$ cat src/rtl/imm_pkg.sv
// rtl/imm_pkg.sv - shared types, sizes, LUT contents and expansion helper for the immediate sequencer
package imm_pkg;

    localparam int WIDTH      = 8;
    localparam int CHUNK      = 2;
    localparam int MAX_CHUNKS = WIDTH / CHUNK;
    localparam int LUT_DEPTH  = 16;
    localparam int LUT_IDX_W  = $clog2(LUT_DEPTH);

    typedef enum logic [1:0] {
        IMM_LUT  = 2'b00,
        IMM_SEXT = 2'b01,
        IMM_UNS  = 2'b10,
        IMM_RSVD = 2'b11
    } immMode_t;

    typedef enum logic [1:0] {
        S_IDLE,
        S_ACCUM,
        S_DONE
    } immState_t;

    // Constant table selected by the low accumulator bits in LUT mode
    function automatic logic [WIDTH-1:0] lutEntry(input logic [LUT_IDX_W-1:0] idx);
        logic [WIDTH-1:0] data;
        case (idx)
            4'h0: data = 8'h00;
            4'h1: data = 8'h01;
            4'h2: data = 8'h02;
            4'h3: data = 8'h04;
            4'h4: data = 8'h08;
            4'h5: data = 8'h10;
            4'h6: data = 8'h20;
            4'h7: data = 8'h40;
            4'h8: data = 8'h80;
            4'h9: data = 8'hFF;
            4'hA: data = 8'h7F;
            4'hB: data = 8'hF0;
            4'hC: data = 8'h0F;
            4'hD: data = 8'hAA;
            4'hE: data = 8'h55;
            default: data = 8'hC3;
        endcase
        return data;
    endfunction

    // Replicate the top received bit across the unfilled upper bits; acc is right-aligned
    function automatic logic [WIDTH-1:0] signExtend(input logic [WIDTH-1:0] acc, input logic [2:0] cnt);
        logic [WIDTH-1:0] ext;
        case (cnt)
            3'd1:    ext = {{6{acc[1]}}, acc[1:0]};
            3'd2:    ext = {{4{acc[3]}}, acc[3:0]};
            3'd3:    ext = {{2{acc[5]}}, acc[5:0]};
            default: ext = acc;
        endcase
        return ext;
    endfunction

endpackage

$ cat src/rtl/imm_lut.sv
// rtl/imm_lut.sv - combinational 16x8 immediate ROM
module imm_lut
    import imm_pkg::*;
(
    input  logic [LUT_IDX_W-1:0] index,
    output logic [WIDTH-1:0]     data
);

    assign data = lutEntry(index);

endmodule

$ cat src/rtl/imm_build_seq.sv
// rtl/imm_build_seq.sv - multi-cycle immediate assembler with expansion and valid/ready output
module imm_build_seq
    import imm_pkg::*;
(
    input  logic             clk,
    input  logic             rst_n,
    input  logic             start,
    input  logic [1:0]       mode,
    input  logic             chunk_valid,
    input  logic [CHUNK-1:0] chunk,
    input  logic             chunk_last,
    output logic             chunk_ready,
    output logic             imm_valid,
    output logic [WIDTH-1:0] imm_value,
    input  logic             out_ready,
    output logic             busy,
    output logic             err
);

    localparam logic [2:0] CNT_MAX = 3'(MAX_CHUNKS);

    immState_t        state, stateNext;
    logic [WIDTH-1:0] acc, accNext;
    logic [2:0]       cnt, cntNext;
    immMode_t         modeQ, modeNext;
    logic             errQ, errNext;
    logic [WIDTH-1:0] immQ, immNext;

    logic [WIDTH-1:0] shifted;
    logic [2:0]       cntInc;
    logic [WIDTH-1:0] lutData;
    logic [WIDTH-1:0] expanded;

    // Accumulator after taking the current chunk; count saturates rather than wrapping
    assign shifted = (acc << CHUNK) | {{(WIDTH-CHUNK){1'b0}}, chunk};
    assign cntInc  = (cnt >= CNT_MAX) ? cnt : cnt + 3'd1;

    imm_lut uLut (
        .index (shifted[LUT_IDX_W-1:0]),
        .data  (lutData)
    );

    // Expansion of the would-be accumulator so the result registers on the completing edge
    always_comb begin
        expanded = shifted;
        case (modeQ)
            IMM_LUT:  expanded = lutData;
            IMM_SEXT: expanded = signExtend(shifted, cntInc);
            default:  expanded = shifted;
        endcase
    end

    // Next-state and datapath updates; start always re-arms and clears stale error
    always_comb begin
        stateNext = state;
        accNext   = acc;
        cntNext   = cnt;
        modeNext  = modeQ;
        errNext   = errQ;
        immNext   = immQ;
        case (state)
            S_IDLE: begin
                if (start) begin
                    stateNext = S_ACCUM;
                    accNext   = '0;
                    cntNext   = '0;
                    modeNext  = immMode_t'(mode);
                    errNext   = (mode == 2'b11);
                end
            end
            S_ACCUM: begin
                if (start) begin
                    accNext  = '0;
                    cntNext  = '0;
                    modeNext = immMode_t'(mode);
                    errNext  = (mode == 2'b11);
                end else if (chunk_valid) begin
                    accNext = shifted;
                    cntNext = cntInc;
                    if (chunk_last || cntInc == CNT_MAX) begin
                        stateNext = S_DONE;
                        immNext   = expanded;
                    end
                end
            end
            S_DONE: begin
                if (chunk_valid) begin
                    errNext = 1'b1;
                end
                if (out_ready) begin
                    if (start) begin
                        stateNext = S_ACCUM;
                        accNext   = '0;
                        cntNext   = '0;
                        modeNext  = immMode_t'(mode);
                        errNext   = (mode == 2'b11);
                    end else begin
                        stateNext = S_IDLE;
                    end
                end
            end
            default: stateNext = S_IDLE;
        endcase
    end

    // State register
    always_ff @(posedge clk) begin
        if (!rst_n) begin
            state <= S_IDLE;
        end else begin
            state <= stateNext;
        end
    end

    // Datapath registers: accumulator, count, latched mode, sticky error, result
    always_ff @(posedge clk) begin
        if (!rst_n) begin
            acc   <= '0;
            cnt   <= '0;
            modeQ <= IMM_LUT;
            errQ  <= 1'b0;
            immQ  <= '0;
        end else begin
            acc   <= accNext;
            cnt   <= cntNext;
            modeQ <= modeNext;
            errQ  <= errNext;
            immQ  <= immNext;
        end
    end

    assign chunk_ready = (state == S_ACCUM);
    assign imm_valid   = (state == S_DONE);
    assign busy        = (state != S_IDLE);
    assign imm_value   = immQ;
    assign err         = errQ;

endmodule

$ cat config.mk
export PLATFORM = ihp-sg13g2
export DESIGN_NAME = imm_build_seq
export DESIGN_NICKNAME = d
export VERILOG_FILES = /design/src/rtl/imm_pkg.sv /design/src/rtl/imm_lut.sv /design/src/rtl/imm_build_seq.sv
export SDC_FILE = /design/constraint.sdc
export NUM_CORES = 1
export LEC_CHECK = 0
export ABC_AREA = 0
export BUFFER_PORTS_ARGS = -buffer_cell sg13g2_buf_4
export CORE_MARGIN = 30
export CORE_UTILIZATION = 50
export CTS_CLUSTER_SIZE = 8
export DETAILED_ROUTE_END_ITERATION = 10
export GPL_TIMING_DRIVEN = 0
export PLACE_DENSITY = 0.72
export SKIP_CTS_REPAIR_TIMING = 1
export SYNTH_ARGS = -nofsm -noshare
export SYNTH_HDL_FRONTEND = slang
export SYNTH_SLANG_ARGS = --single-unit
export TNS_END_PERCENT = 10
$ cat constraint.sdc
create_clock -name clk -period 1.2 [get_ports clk]
set_input_delay 0.12 -clock clk [delete_from_list [all_inputs] [get_ports clk]]
set_output_delay 0.12 -clock clk [all_outputs]
set_load 0.01 [all_outputs]
# Word-level counts from Yosys, hierarchy flattened
# Memories as Yosys holds them, arrays and structs flattened.
# Index checks and enable logic that the tools add are counted.
# classes
add_sub_neg	1
mul	0
n_div	0
order_cmp	1
n_eq_ne	15
shift	0
mux	28
n_bitwise	2
n_reduce_logical	12
# ops
cell	n
one-hot mux 8 bit (3 select lines)	2
two-way mux 8 bit	4
one-hot mux 8 bit (2 select lines)	1
two-way mux 3 bit	5
two-way mux 2 bit	7
one-hot mux 3 bit (3 select lines)	1
bitwise OR 8 x 2 -> 8 bit	1
equality test 3 x 2 -> 1 bit, second input constant	2
!= test 2 x 1 -> 1 bit, second input constant	3
!= test 2 bit, second input constant	3
one-hot mux 2 bit (3 select lines)	1
two-way mux 1 bit	5
AND reduction 5 bit	1
equality test 2 x 1 -> 1 bit, second input constant	2
equality test 2 bit, second input constant	2
logical NOT 2 bit	2
one-hot mux 2 bit (2 select lines)	1
AND reduction 2 bit	2
AND reduction 4 bit	1
nonzero test 2 bit	2
adder 3 x 1 -> 3 bit, second input constant	1
equality test 3 x 1 -> 1 bit, second input constant	1
equality test 3 bit, second input constant	1
greater-or-equal comparator 3 bit, second input constant	1
7 further kinds	7
# totals
register_bits	24
latch_bits	0
mem_bits_rw	0
rom_bits	128
in_bits	10
word_cells	66
memories	1
# memory_table
name	words	word_bits	read_ports	rd_clocked_by_memory_dff	write_ports	line_no	source
(no name shown)	16	8	1	0	0	imm_pkg.sv:26	case (idx)

# Longest topological paths before layout
# Gate-level depths: netlist of run 1.
# logic_depth
word_depth	8
ltp_mapped	8

# By module
# Synthesis of run 1 repeated with hierarchy kept, for this count alone.
# hier_totals
cells_unflattened	180
area_unflattened_um2	2569.0
# by_module_without_submodules
mod	instances	cells_per_inst	area_per_inst_um2	seq_area_each_um2
imm_build_seq	1	149	2240.7	1077.8
imm_lut	1	31	328.3	0.0

# Least setup slack after synthesis of run 1
# OpenSTA, ideal clock, no wires.
# synth_path
path_kind	register -> register
from	register state[1]
to	register immQ[5] (netlist: imm_value[5])
setup_ns	0.127
arrival_time_ns	0.882
t_required_ns	1.073
path_slack_ns	0.191
stages_incl_launch_ff	8
path_buffers	2
path_cell_list	dfrbpq_1 > nand2b_2 > nor2_2 > and3_1 > buf_8 > buf_16 > nand3_1 > o21ai_1
# synth_between
elab_chain_len	2
# synth_lines
item	line_no	source
start, declared	imm_build_seq.sv:22	immState_t state, stateNext;
start signal, assigned	imm_build_seq.sv:111	state <= stateNext;
equality test 2 x 1 -> 1 bit	imm_build_seq.sv:61	case (state)
AND reduction 4 bit (no line)	n/a	
end signal, assigned	imm_build_seq.sv:128	immQ <= immNext;
end, declared	imm_build_seq.sv:27	logic [WIDTH-1:0] immQ, immNext;
# Every way passes these cells.
# A chain may end at the register's enable or synchronous reset.

# Worst setup path after layout of run 1
# layout_path
from	register cnt[0]
to	register immQ[5] (netlist: imm_value[5])
# layout_between
elab_chain_len	5
# layout_lines
item	line_no	source
start, declared	imm_build_seq.sv:24	logic [2:0] cnt, cntNext;
start signal, assigned	imm_build_seq.sv:125	cnt <= cntNext;
adder 3 x 1 -> 3 bit or greater-or-equal comparator 3 bit (tied branches)	imm_build_seq.sv:36	assign cntInc = (cnt >= CNT_MAX) ? cnt : cnt + 3'd1;
two-way mux 3 bit (*)	imm_build_seq.sv:36	
equality test 3 x 2 -> 1 bit (tied with other cells)	imm_pkg.sv:50	case (cnt)
one-hot mux 8 bit (3 select lines) or logical OR 1 bit (tied branches)	imm_pkg.sv:50, imm_build_seq.sv:80	
one-hot mux 8 bit (2 select lines) or AND reduction 4 bit (tied branches)	n/a	
# Mark *: on every way between the ends. The rest lies on a longest branch, timed or not.

==> results.md, run 1 <==
- Seq pwr share: between 60 and 70%
- Number of max-fanout violations in the final report: 0
- Maximum root-to-sink buffer count: 2
- Syn Std Cell Area: approximately 0.0026 mm²
- RSZ-0062 raised after global routing: false
- Worst-margin pin slew: between 0.3 and 0.4 ns
- CP Class: register to register
- Initial antenna violation count: 0
- Die X: 133 µm
- Core footprint: 0.00517 mm²
- Slew Limit Fails: 0
- Max Cap Viol: 0
- Max-slew headroom: 86.5%
- TAP cells: 0
- WL Metal3: 2.33 mm
- Fmax: 874 MHz
- Largest net degree at the start of global routing: 9
- DRT iter0 DRCs: 79
- Synth area leader: dfrbpq_1
- GRT Overall Usage: 4.32%
- Dpl hpwl: about 4.5 mm
- # diodes: 0
- Crit path DAT: 1.22 ns
- GPL Wtd Cong: 0.494
- CTS tree: built
- Worst path required time: 1.27 ns
- Initial core utilization: 50.8%
- PwrDens: 449 mW/mm²
- Die H: 133 µm
- Via count: 1515
- Final Critical Period: 1.14 ns
- Layout cell share with drive strength beyond 1: 19.4%
- Port Buf Inserts: 21
- DRC Markers: 0
- Sequential area share after synthesis: 41.0%
- Clk_skew: 0.00580 ns
- # setup viols final: 0
- Routed wire length: roughly 5.5 mm
- Worst-path fanout max: 8
- Gr ovfl total: 0
- First-pass GRT wire length: between 8 and 9 mm
- Layout Nets: 263
- Internal power: 1.26 mW
- Syn Inst Count: between 150 and 200
- Post-synth top area share: 41.0%
- Synth unique cells: 28
- Die footprint: 0.0176 mm²
- H-tree Lvls: 2
- Clock share of power: around a fifth
- Gate power share: between 10% and 20%
- Metal2 WL: 2.94 mm
- Synth Warn #: 1
- Outcome: complete, no violations
- WL/cell: 21.8 µm
- Worst Hold Class: input port to register
- Post-route ant nets: 0
- Post-Place Cells: roughly 240
- Fin. Hold Viols: 0
- Vias/cell: ~6
- DRT Pass-1 Iters: 4
- Final worst-path cycle share: 95.3%
- Clock transition at the registers of the reported paths: 0.05 ns
- CTS Buf Count: 5
- Largest cells by area after synthesis: dfrbpq_1 41%, a21oi_1 8.6%, o21ai_1 8.6%, nand3_1 4.5%, nor2b_1 4.5%
- Overall power: 1.53 mW
- Switching share of power: between 10% and 20%
- Avg Cell Area, Syn: about 14 µm²
- Fin cells: 253
- Metal4 WL post-DR: ~240 µm
- CTS Sinks: 22
- Vias in the first global route: 1472
- Setup crit end kind: register
- Num ports: 22
- Psw: around 0.28 mW
- Clk Latency, worst-skew pair: 0.19 ns
- Site Rows: 19
- CTS Root Cell: buf_4
- Yosys reg bits: 22
- LEAKAGE: between 100 and 150 nW
- Worst Setup Start Kind: register
- Layout area overhead: 29.8%
- Worst VDD drop: 4250 µV
- Fill cell count: 273
## stage by stage
stage / setup TNS (ns) / setup WS (ns) / hold slack [ns] / area [µm²] / util, %
6_report: 0 / 0.0560 / 0.0961 / 3410 / 66.0
3_5_place_dp: -1.39 / -0.250 / 0.289 / 3180 / 61.5
3_3_place_gp: 0 / 0.0717 / 0.289 / 3090 / 59.7
2_1_floorplan: 0 / 0.191 / 0.217 / 2780 / -
5_1_grt: 0 / 0.0103 / 0.0922 / 3410 / 66.0
4_1_cts: -1.53 / -0.268 / 0.0879 / 3260 / 63.1
## critical path, stage by stage (launching register included)
cell,delay [ns]
dfrbpq_2,0.20
buf_8,0.09
or2_2,0.13
a22oi_1,0.10
and3_1,0.16
buf_8,0.09
buf_16,0.07
buf_16,0.07
nand3_1,0.08
o21ai_1,0.05
## sequential cells by signal (all words and copies together) (netlist names)
signal,count
err,1
modeQ,2
imm_value,8
state,2
cnt,3
acc,6
## final timing paths
| kind | from | endpoint | slack (ns) | depth (start not counted) |
|---|---|---|---|---|
| setup / recovery | cnt[0] | imm_value[5] | 0.06 | 9 |
| setup reg to reg | cnt[0] | imm_value[5] | 0.06 | 9 |
| hold reg to reg | imm_value[5] | imm_value[5] | 0.30 | 2 |
| hold / removal | mode[1] | modeQ[1] | 0.1 | 3 |
## layer usage
metal	global-route usage (%)	vias to the layer above	part of all wire [%]
Metal2	10.9	692	53
Metal4	0.0523	2	4.4
Metal5	0	-	0.091
Metal1	-	776	-
Metal3	6.80	45	42
## cell type report
type,count,area (µm²),share of cell area [%]
plain buffers,10,138,4.04
clock buffers,5,72.6,2.13
clock inverters,2,10.9,0.319
inverters,10,54.4,1.59
multi-input cells,142,1340,39.2
flip-flops and latches,22,1080,31.7
tie cells,22,160,4.68
repair buffers,40,559,16.4
## Yosys cell counts, drive strengths merged
| library cell | n |
|---|---|
| a21oi | 25 |
| a221oi | 3 |
| a22oi | 4 |
| and2 | 2 |
| and3 | 1 |
| and4 | 2 |
| buf | 12 |
| dfrbpq | 22 |
| inv | 10 |
| mux2 | 3 |
| nand2 | 16 |
| nand2b | 8 |
| nand3 | 13 |
| nand4 | 5 |
| nor2 | 14 |
| nor2b | 13 |
| nor3 | 4 |
| nor4 | 1 |
| o21ai | 25 |
| or2 | 3 |
| tiehi | 1 |
## logic make-up (layout without fill, tap and decap cells)
family	count (synthesis)	in the layout	share of synthesized area (%)
simple gates	82	82	27.7
compound gates	57	57	20.6
flops	22	22	41.0
buf+inv	22	67	8.42
mux	3	3	2.07
other cells	1	22	0.276
## cells in the final DEF, fill, tap and decap left out
cell      count
buf_8         5
tiehi        22
a22oi_1       4
buf_1        15
dfrbpq_1     20
mux2_1        3
buf_16        2
dfrbpq_2      2
nor4_1        1
and2_1        2
buf_2         5
nor2b_1      13
and3_1        1
inv_1        12
nand2b_2      1
or2_2         2
or2_1         1
and4_1        2
o21ai_1      25
buf_4        28
nor3_2        1
nand3_1      13
nor3_1        3
nand2_1      15
nand2_2       1
nor2_2        2
a21oi_1      25
nand2b_1      7
nand4_1       5
a221oi_1      3
nor2_1       12
## power by group through the flow
stage          registers, mW  logic, mW  clock network [mW]
2_1_floorplan           1.03      0.106                   0
3_3_place_gp            1.03      0.168                   0
3_5_place_dp            1.03      0.180                   0
4_1_cts                 1.02      0.181               0.336
5_1_grt                 1.02      0.211               0.363
6_report                1.02      0.192               0.324
(Power assumes the default switching activity.)
==> run 2: changes to the inputs <==
- CORE_UTILIZATION: 50 -> 58
- PLACE_DENSITY: 0.72 -> unset
- PLACE_DENSITY_LB_ADDON: unset -> 0.25
==> results.md, run 2 (synthesis gave the netlist of run 1 again) <==
- Outcome: finished, violations left
- Failing checks: negative setup slack
- TAP cells: 0
- Clk Latency, worst-skew pair: 0.21 ns
- Core footprint: 0.00429 mm²
- Crit path cell chain: buf_8 > or2_2 > a22oi_1 > and3_1 > buf_8 > buf_1 > buf_2 > o21ai_1 > a21oi_1
- Slowest CP cell: dfrbpq_2
- CP top delay family: buffers and inverters
- Layout area overhead: 31.0%
- Critical Path Stages: 9
- Post-Route Setup TNS: -0.0672 ns
- Hold WS: 0.0880 ns
- WL/cell: roughly 24 µm
- Port Buf Inserts: 21
- Via count: roughly 1600
- Gate power share: 13.7%
- Routed wire length: 6.20 mm
- DRT Pass-1 Iters: 4
- Worst path required time: 1.28 ns
- Internal power: 1.18 mW
- Initial core utilization: 61.3%
- Max-slew headroom: between 80 and 90%
- Largest net degree at the start of global routing: 9
- Psw: about 0.29 mW
- R2R cell count: 9
- CTS Root Cell: buf_2
- Num ports: 22
- GPL Wtd Cong: 0.474
- Vias/cell: 6.27
- DRC Markers: 0
- H-tree Lvls: 2
- PwrDens: 427 mW/mm²
- Worst Hold Class: input port to register
- Layout cell share with drive strength beyond 1: 19.1%
- CTS Buf Count: 5
- Switching share of power: between 10% and 20%
- DRT iter0 DRCs: 135
- Reg2Reg Setup Slack: -0.04 ns
- First-pass GRT wire length: about 9 mm
- Final worst-path cycle share: 103%
- Die X: around 130 µm
- Layout Nets: 272
- Number of max-fanout violations in the final report: 0
- Clock transition at the registers of the reported paths: approximately 0.07 ns
- RSZ-0062 raised after global routing: true
- Most common cell after layout, fill and taps aside: buf_1
- Worst Hold Depth: 3
- Clk_skew: 0.0123 ns
- WL Metal3: 2.37 mm
- Dpl hpwl: 4.56 mm
- GRT Overall Usage: 4.78%
- Seq pwr share: 68.9%
- # diodes: 0
- Commonest cells after routing, fill and taps aside: 26 x buf_1, 25 x o21ai_1, 25 x a21oi_1
- Cell mode on critical path: buf_8
- Setup crit end kind: register
- Fmax: 809 MHz
- CTS Sinks: 22
- Maximum root-to-sink buffer count: 2
- Die H: between 100 and 150 µm
- Vias in the first global route: 1457
- Final Critical Period: 1.24 ns
- Initial antenna violation count: 0
- LEAKAGE: 77.7 nW
- Max Cap Viol: 0
- Die footprint: around 0.016 mm²
- Metal2 WL: about 3.2 mm
- Metal4 WL post-DR: 633 µm
- Clock share of power: 17.4%
- CP bufs+invs: 4
- # setup viols final: 2
- Worst Setup Start Kind: register
- Post-route ant nets: 0
- CTS tree: built
- CP peak stage delay: 0.21 ns
- Gr ovfl total: 0
- Site Rows: 17
- Slew Limit Fails: 0
- Worst VDD drop: 3780 µV
- Largest register FFs: 8
- Fin. Hold Viols: 0
- CP Class: register to register
- Worst-margin pin slew: ~0.36 ns
- Worst-path fanout max: 6
- Crit path DAT: ~1.3 ns
- PnR worst setup slack: -0.0367 ns
==> run 2: changes by cell type in the layout (fill, tap and decap cells not counted) <==
| cell | delta |
|---|---|
| dfrbpq_2 | +3 |
| nor3_2 | -1 |
| nor2b_2 | +1 |
| dfrbpq_1 | -3 |
| nor3_1 | +1 |
| nor2b_1 | -1 |
| buf_4 | -6 |
| buf_2 | +4 |
| buf_1 | +11 |
==> run 2: power groups by stage <==
stage	Combinational, mW	Clock, mW	Sequential [mW]
after floorplan	0.106	0	1.03
after global placement	0.166	0	1.03
after detailed placement	0.181	0	1.03
after CTS	0.181	0.257	1.01
after global routing	0.219	0.280	1.01
final	0.201	0.256	1.01
==> run 2: worst reg2reg max path: stages (launching register included) <==
cell and delay (ns):
dfrbpq_2 0.21, buf_8 0.08, or2_2 0.13, a22oi_1 0.12, and3_1 0.18, buf_8 0.10, buf_1 0.08, buf_2 0.09
o21ai_1 0.07, a21oi_1 0.07
==> run 2: area by class of cell <==
cell class,instances,area (µm²)
multi-input cells,142,1330
flip-flops and latches,22,1090
fillers,180,844
repair buffers,50,624
tie cells,22,160
plain buffers,9,129
inverters,10,54.4
clock buffers,5,45.4
clock inverters,2,10.9
==> run 2: per-stage QoR <==
step	total power [mW]	util, %	std cells	instance area, µm²	setup slack [ns]
after floorplan	1.14	-	208	2780	0.191
after global placement	1.20	72.0	229	3090	0.0849
after detailed placement	1.21	74.2	242	3180	-0.238
after CTS	1.45	75.5	249	3240	-0.258
after global routing	1.51	80.3	262	3440	-0.103
final	1.47	80.3	262	3440	-0.0367
==> run 2: final timing paths <==
check | from | end
max reg2reg | cnt[1] | imm_value[1]
max | cnt[1] | imm_value[1]
min reg2reg | imm_value[5] | imm_value[5]
min | mode[0] | modeQ[0]
==> run 2: routing by layer <==
metal / share of wire, % / track usage [%]
Metal2: 51 / 13.3
Metal3: 38 / 6.53
Metal4: 10 / 0.0573
Metal5: 0.26 / 0
==> run 3: changes to the inputs <==
- CTS_BUF_LIST: unset -> sg13g2_buf_8 sg13g2_buf_16
==> results.md, run 3 (synthesis gave the netlist of run 1 again) <==
- # diodes: 0
- WL Metal3: 2.31 mm
- Internal power: 1.42 mW
- Slew Limit Fails: 0
- WL/cell: approximately 23 µm
- Dpl hpwl: 4.56 mm
- Setup crit end kind: register
- Worst Hold Path EP: modeQ[0]
- Switching share of power: 17.6%
- Die H: 127 µm
- Site Rows: 17
- Layout area overhead: 32.8%
- R2R cell count: 9
- Worst VDD drop: 5390 µV
- Hold_sp: mode[0]
- Layout cell share with drive strength beyond 1: 18.5%
- CTS Root Cell: buf_8
- DRT iter0 DRCs: 157
- Layout Nets: 269
- Clk_skew: between 0.003 and 0.004 ns
- Gr ovfl total: 0
- Worst Hold Class: input port to register
- Initial core utilization: about three fifths
- Outcome: complete, no violations
- First-pass GRT wire length: 8.73 mm
- # setup viols final: 0
- Die footprint: 0.0162 mm²
- CP peak stage delay: 0.19 ns
- Seq pwr share: 59.5%
- Final Critical Period: 1.18 ns
- Worst path required time: 1.22 ns
- CP Class: register to register
- Vias/cell: 6.31
- Reg2Reg Setup Slack: roughly 0.017 ns
- Final Util: about 81%
- Gate power share: 11.6%
- Worst Setup Start Kind: register
- RSZ-0062 raised after global routing: true
- Vias in the first global route: between 1000 and 1500
- Post-route ant nets: 0
- Clk Latency, worst-skew pair: 0.14 ns
- Fin. Hold Viols: 0
- Critical register-to-register path endpoint: imm_value[3]
- Cell mode on critical path: buf_8
- Metal2 WL: 3.16 mm
- CTS Sinks: 22
- Psw: 0.302 mW
- Crit path cell chain: buf_8 > or2_2 > a22oi_1 > and3_1 > buf_8 > buf_1 > buf_2 > nand3_1 > nor2b_1
- Max-slew headroom: 86.3%
- Overall power: 1.72 mW
- Metal4 Resource Use GR: less than 1%
- GPL Wtd Cong: approximately 0.47
- Metal2 Use GR: 13.3%
- Num ports: 22
- Port Buf Inserts: 21
- PwrDens: 493 mW/mm²
- Max Cap Viol: 0
- CTS Buf Count: 5
- Maximum root-to-sink buffer count: 2
- DRT Pass-1 Iters: 4
- Clock share of power: 28.9%
- LEAKAGE: 80.1 nW
- Gr busiest metal: Metal2
- Routed wire length: 5.97 mm
- Fmax: 846 MHz
- Via count: 1634
- GRT Overall Usage: approximately 4.9%
- Worst-margin pin slew: approximately 0.34 ns
- Crit path DAT: 1.21 ns
- Metal3 Resource Use GR: 6.82%
- Worst-path fanout max: 7
- Final worst-path cycle share: 98.6%
- Metal4 WL post-DR: 492 µm
- Initial antenna violation count: 0
- Slowest CP cell: dfrbpq_2
- Worst Hold Depth: 3
- Largest net degree at the start of global routing: 9
- Largest register FFs: 8
- Number of max-fanout violations in the final report: 0
- Die X: 127 µm
- Commonest cells after routing, fill and taps aside: 25 x o21ai_1, 25 x a21oi_1, 24 x buf_1
- DRC Markers: 0
- CTS tree: built
- Clock transition at the registers of the reported paths: 0.03 ns
- H-tree Lvls: 2
- Worst R2R Start: cnt[1]
- Core footprint: 0.00429 mm²
- TAP cells: 0
## run 3: cell types whose count changed in the layout (fill, tap and decap cells not counted)
cell / previous run / this run
buf_1: 26 / 24
buf_2: 9 / 3
buf_8: 5 / 10
dfrbpq_1: 17 / 18
dfrbpq_2: 5 / 4
## run 3: layout make-up
type / count / area [µm²]
inverters: 10 / 54.4
clock buffers: 5 / 118
tie cells: 22 / 160
clock inverters: 2 / 10.9
multi-input cells: 142 / 1330
repair buffers: 47 / 601
fillers: 166 / 797
plain buffers: 9 / 129
flip-flops and latches: 22 / 1090
## run 3: through the flow
stage / instance area, µm² / setup TNS, ns / hold slack, ns / setup slack [ns] / cells
6_report: 3490 / 0 / 0.155 / 0.0173 / 259
2_1_floorplan: 2780 / 0 / 0.217 / 0.191 / 208
4_1_cts: 3310 / -1.35 / 0.151 / -0.245 / 249
3_5_place_dp: 3180 / -1.29 / 0.292 / -0.238 / 242
5_1_grt: 3490 / -0.195 / 0.167 / -0.0610 / 259
3_3_place_gp: 3090 / 0 / 0.287 / 0.0849 / 229
## run 3: power by group through the flow
| stage | Clock, mW | Sequential, mW | Combinational [mW] |
|---|---|---|---|
| after floorplan | 0 | 1.03 | 0.106 |
| after global placement | 0 | 1.03 | 0.166 |
| after detailed placement | 0 | 1.03 | 0.181 |
| after CTS | 0.505 | 1.02 | 0.182 |
| after global routing | 0.524 | 1.02 | 0.218 |
| final | 0.497 | 1.02 | 0.199 |
## run 3: worst max-delay path by stage
stage,start,end,slack [ns],cells after the start
after floorplan,state[1],imm_value[5],0.19,7
final,cnt[1],imm_value[3],0.02,9
after global placement,state[1],imm_value[5],0.08,7
after CTS,cnt[0],imm_value[5],-0.25,10
after detailed placement,cnt[0],imm_value[5],-0.24,10
after global routing,state[1],imm_value[1],-0.06,9
## run 3: per-layer routing
metal   vias to the layer above  part of all wire (%)
Metal1                      797                     -
Metal2                      726                    53
Metal3                      107                    39
Metal4                        4                   8.2
Metal5                        -                  0.18
## run 3: worst max-delay path, delay by kind of cell (launching register included)
kind / cells / cell delay [ns]
and+or+nand+nor: 4 / 0.43
buffers and inverters: 4 / 0.32
DFF: 1 / 0.19
AOI/OAI and AO/OA: 1 / 0.11
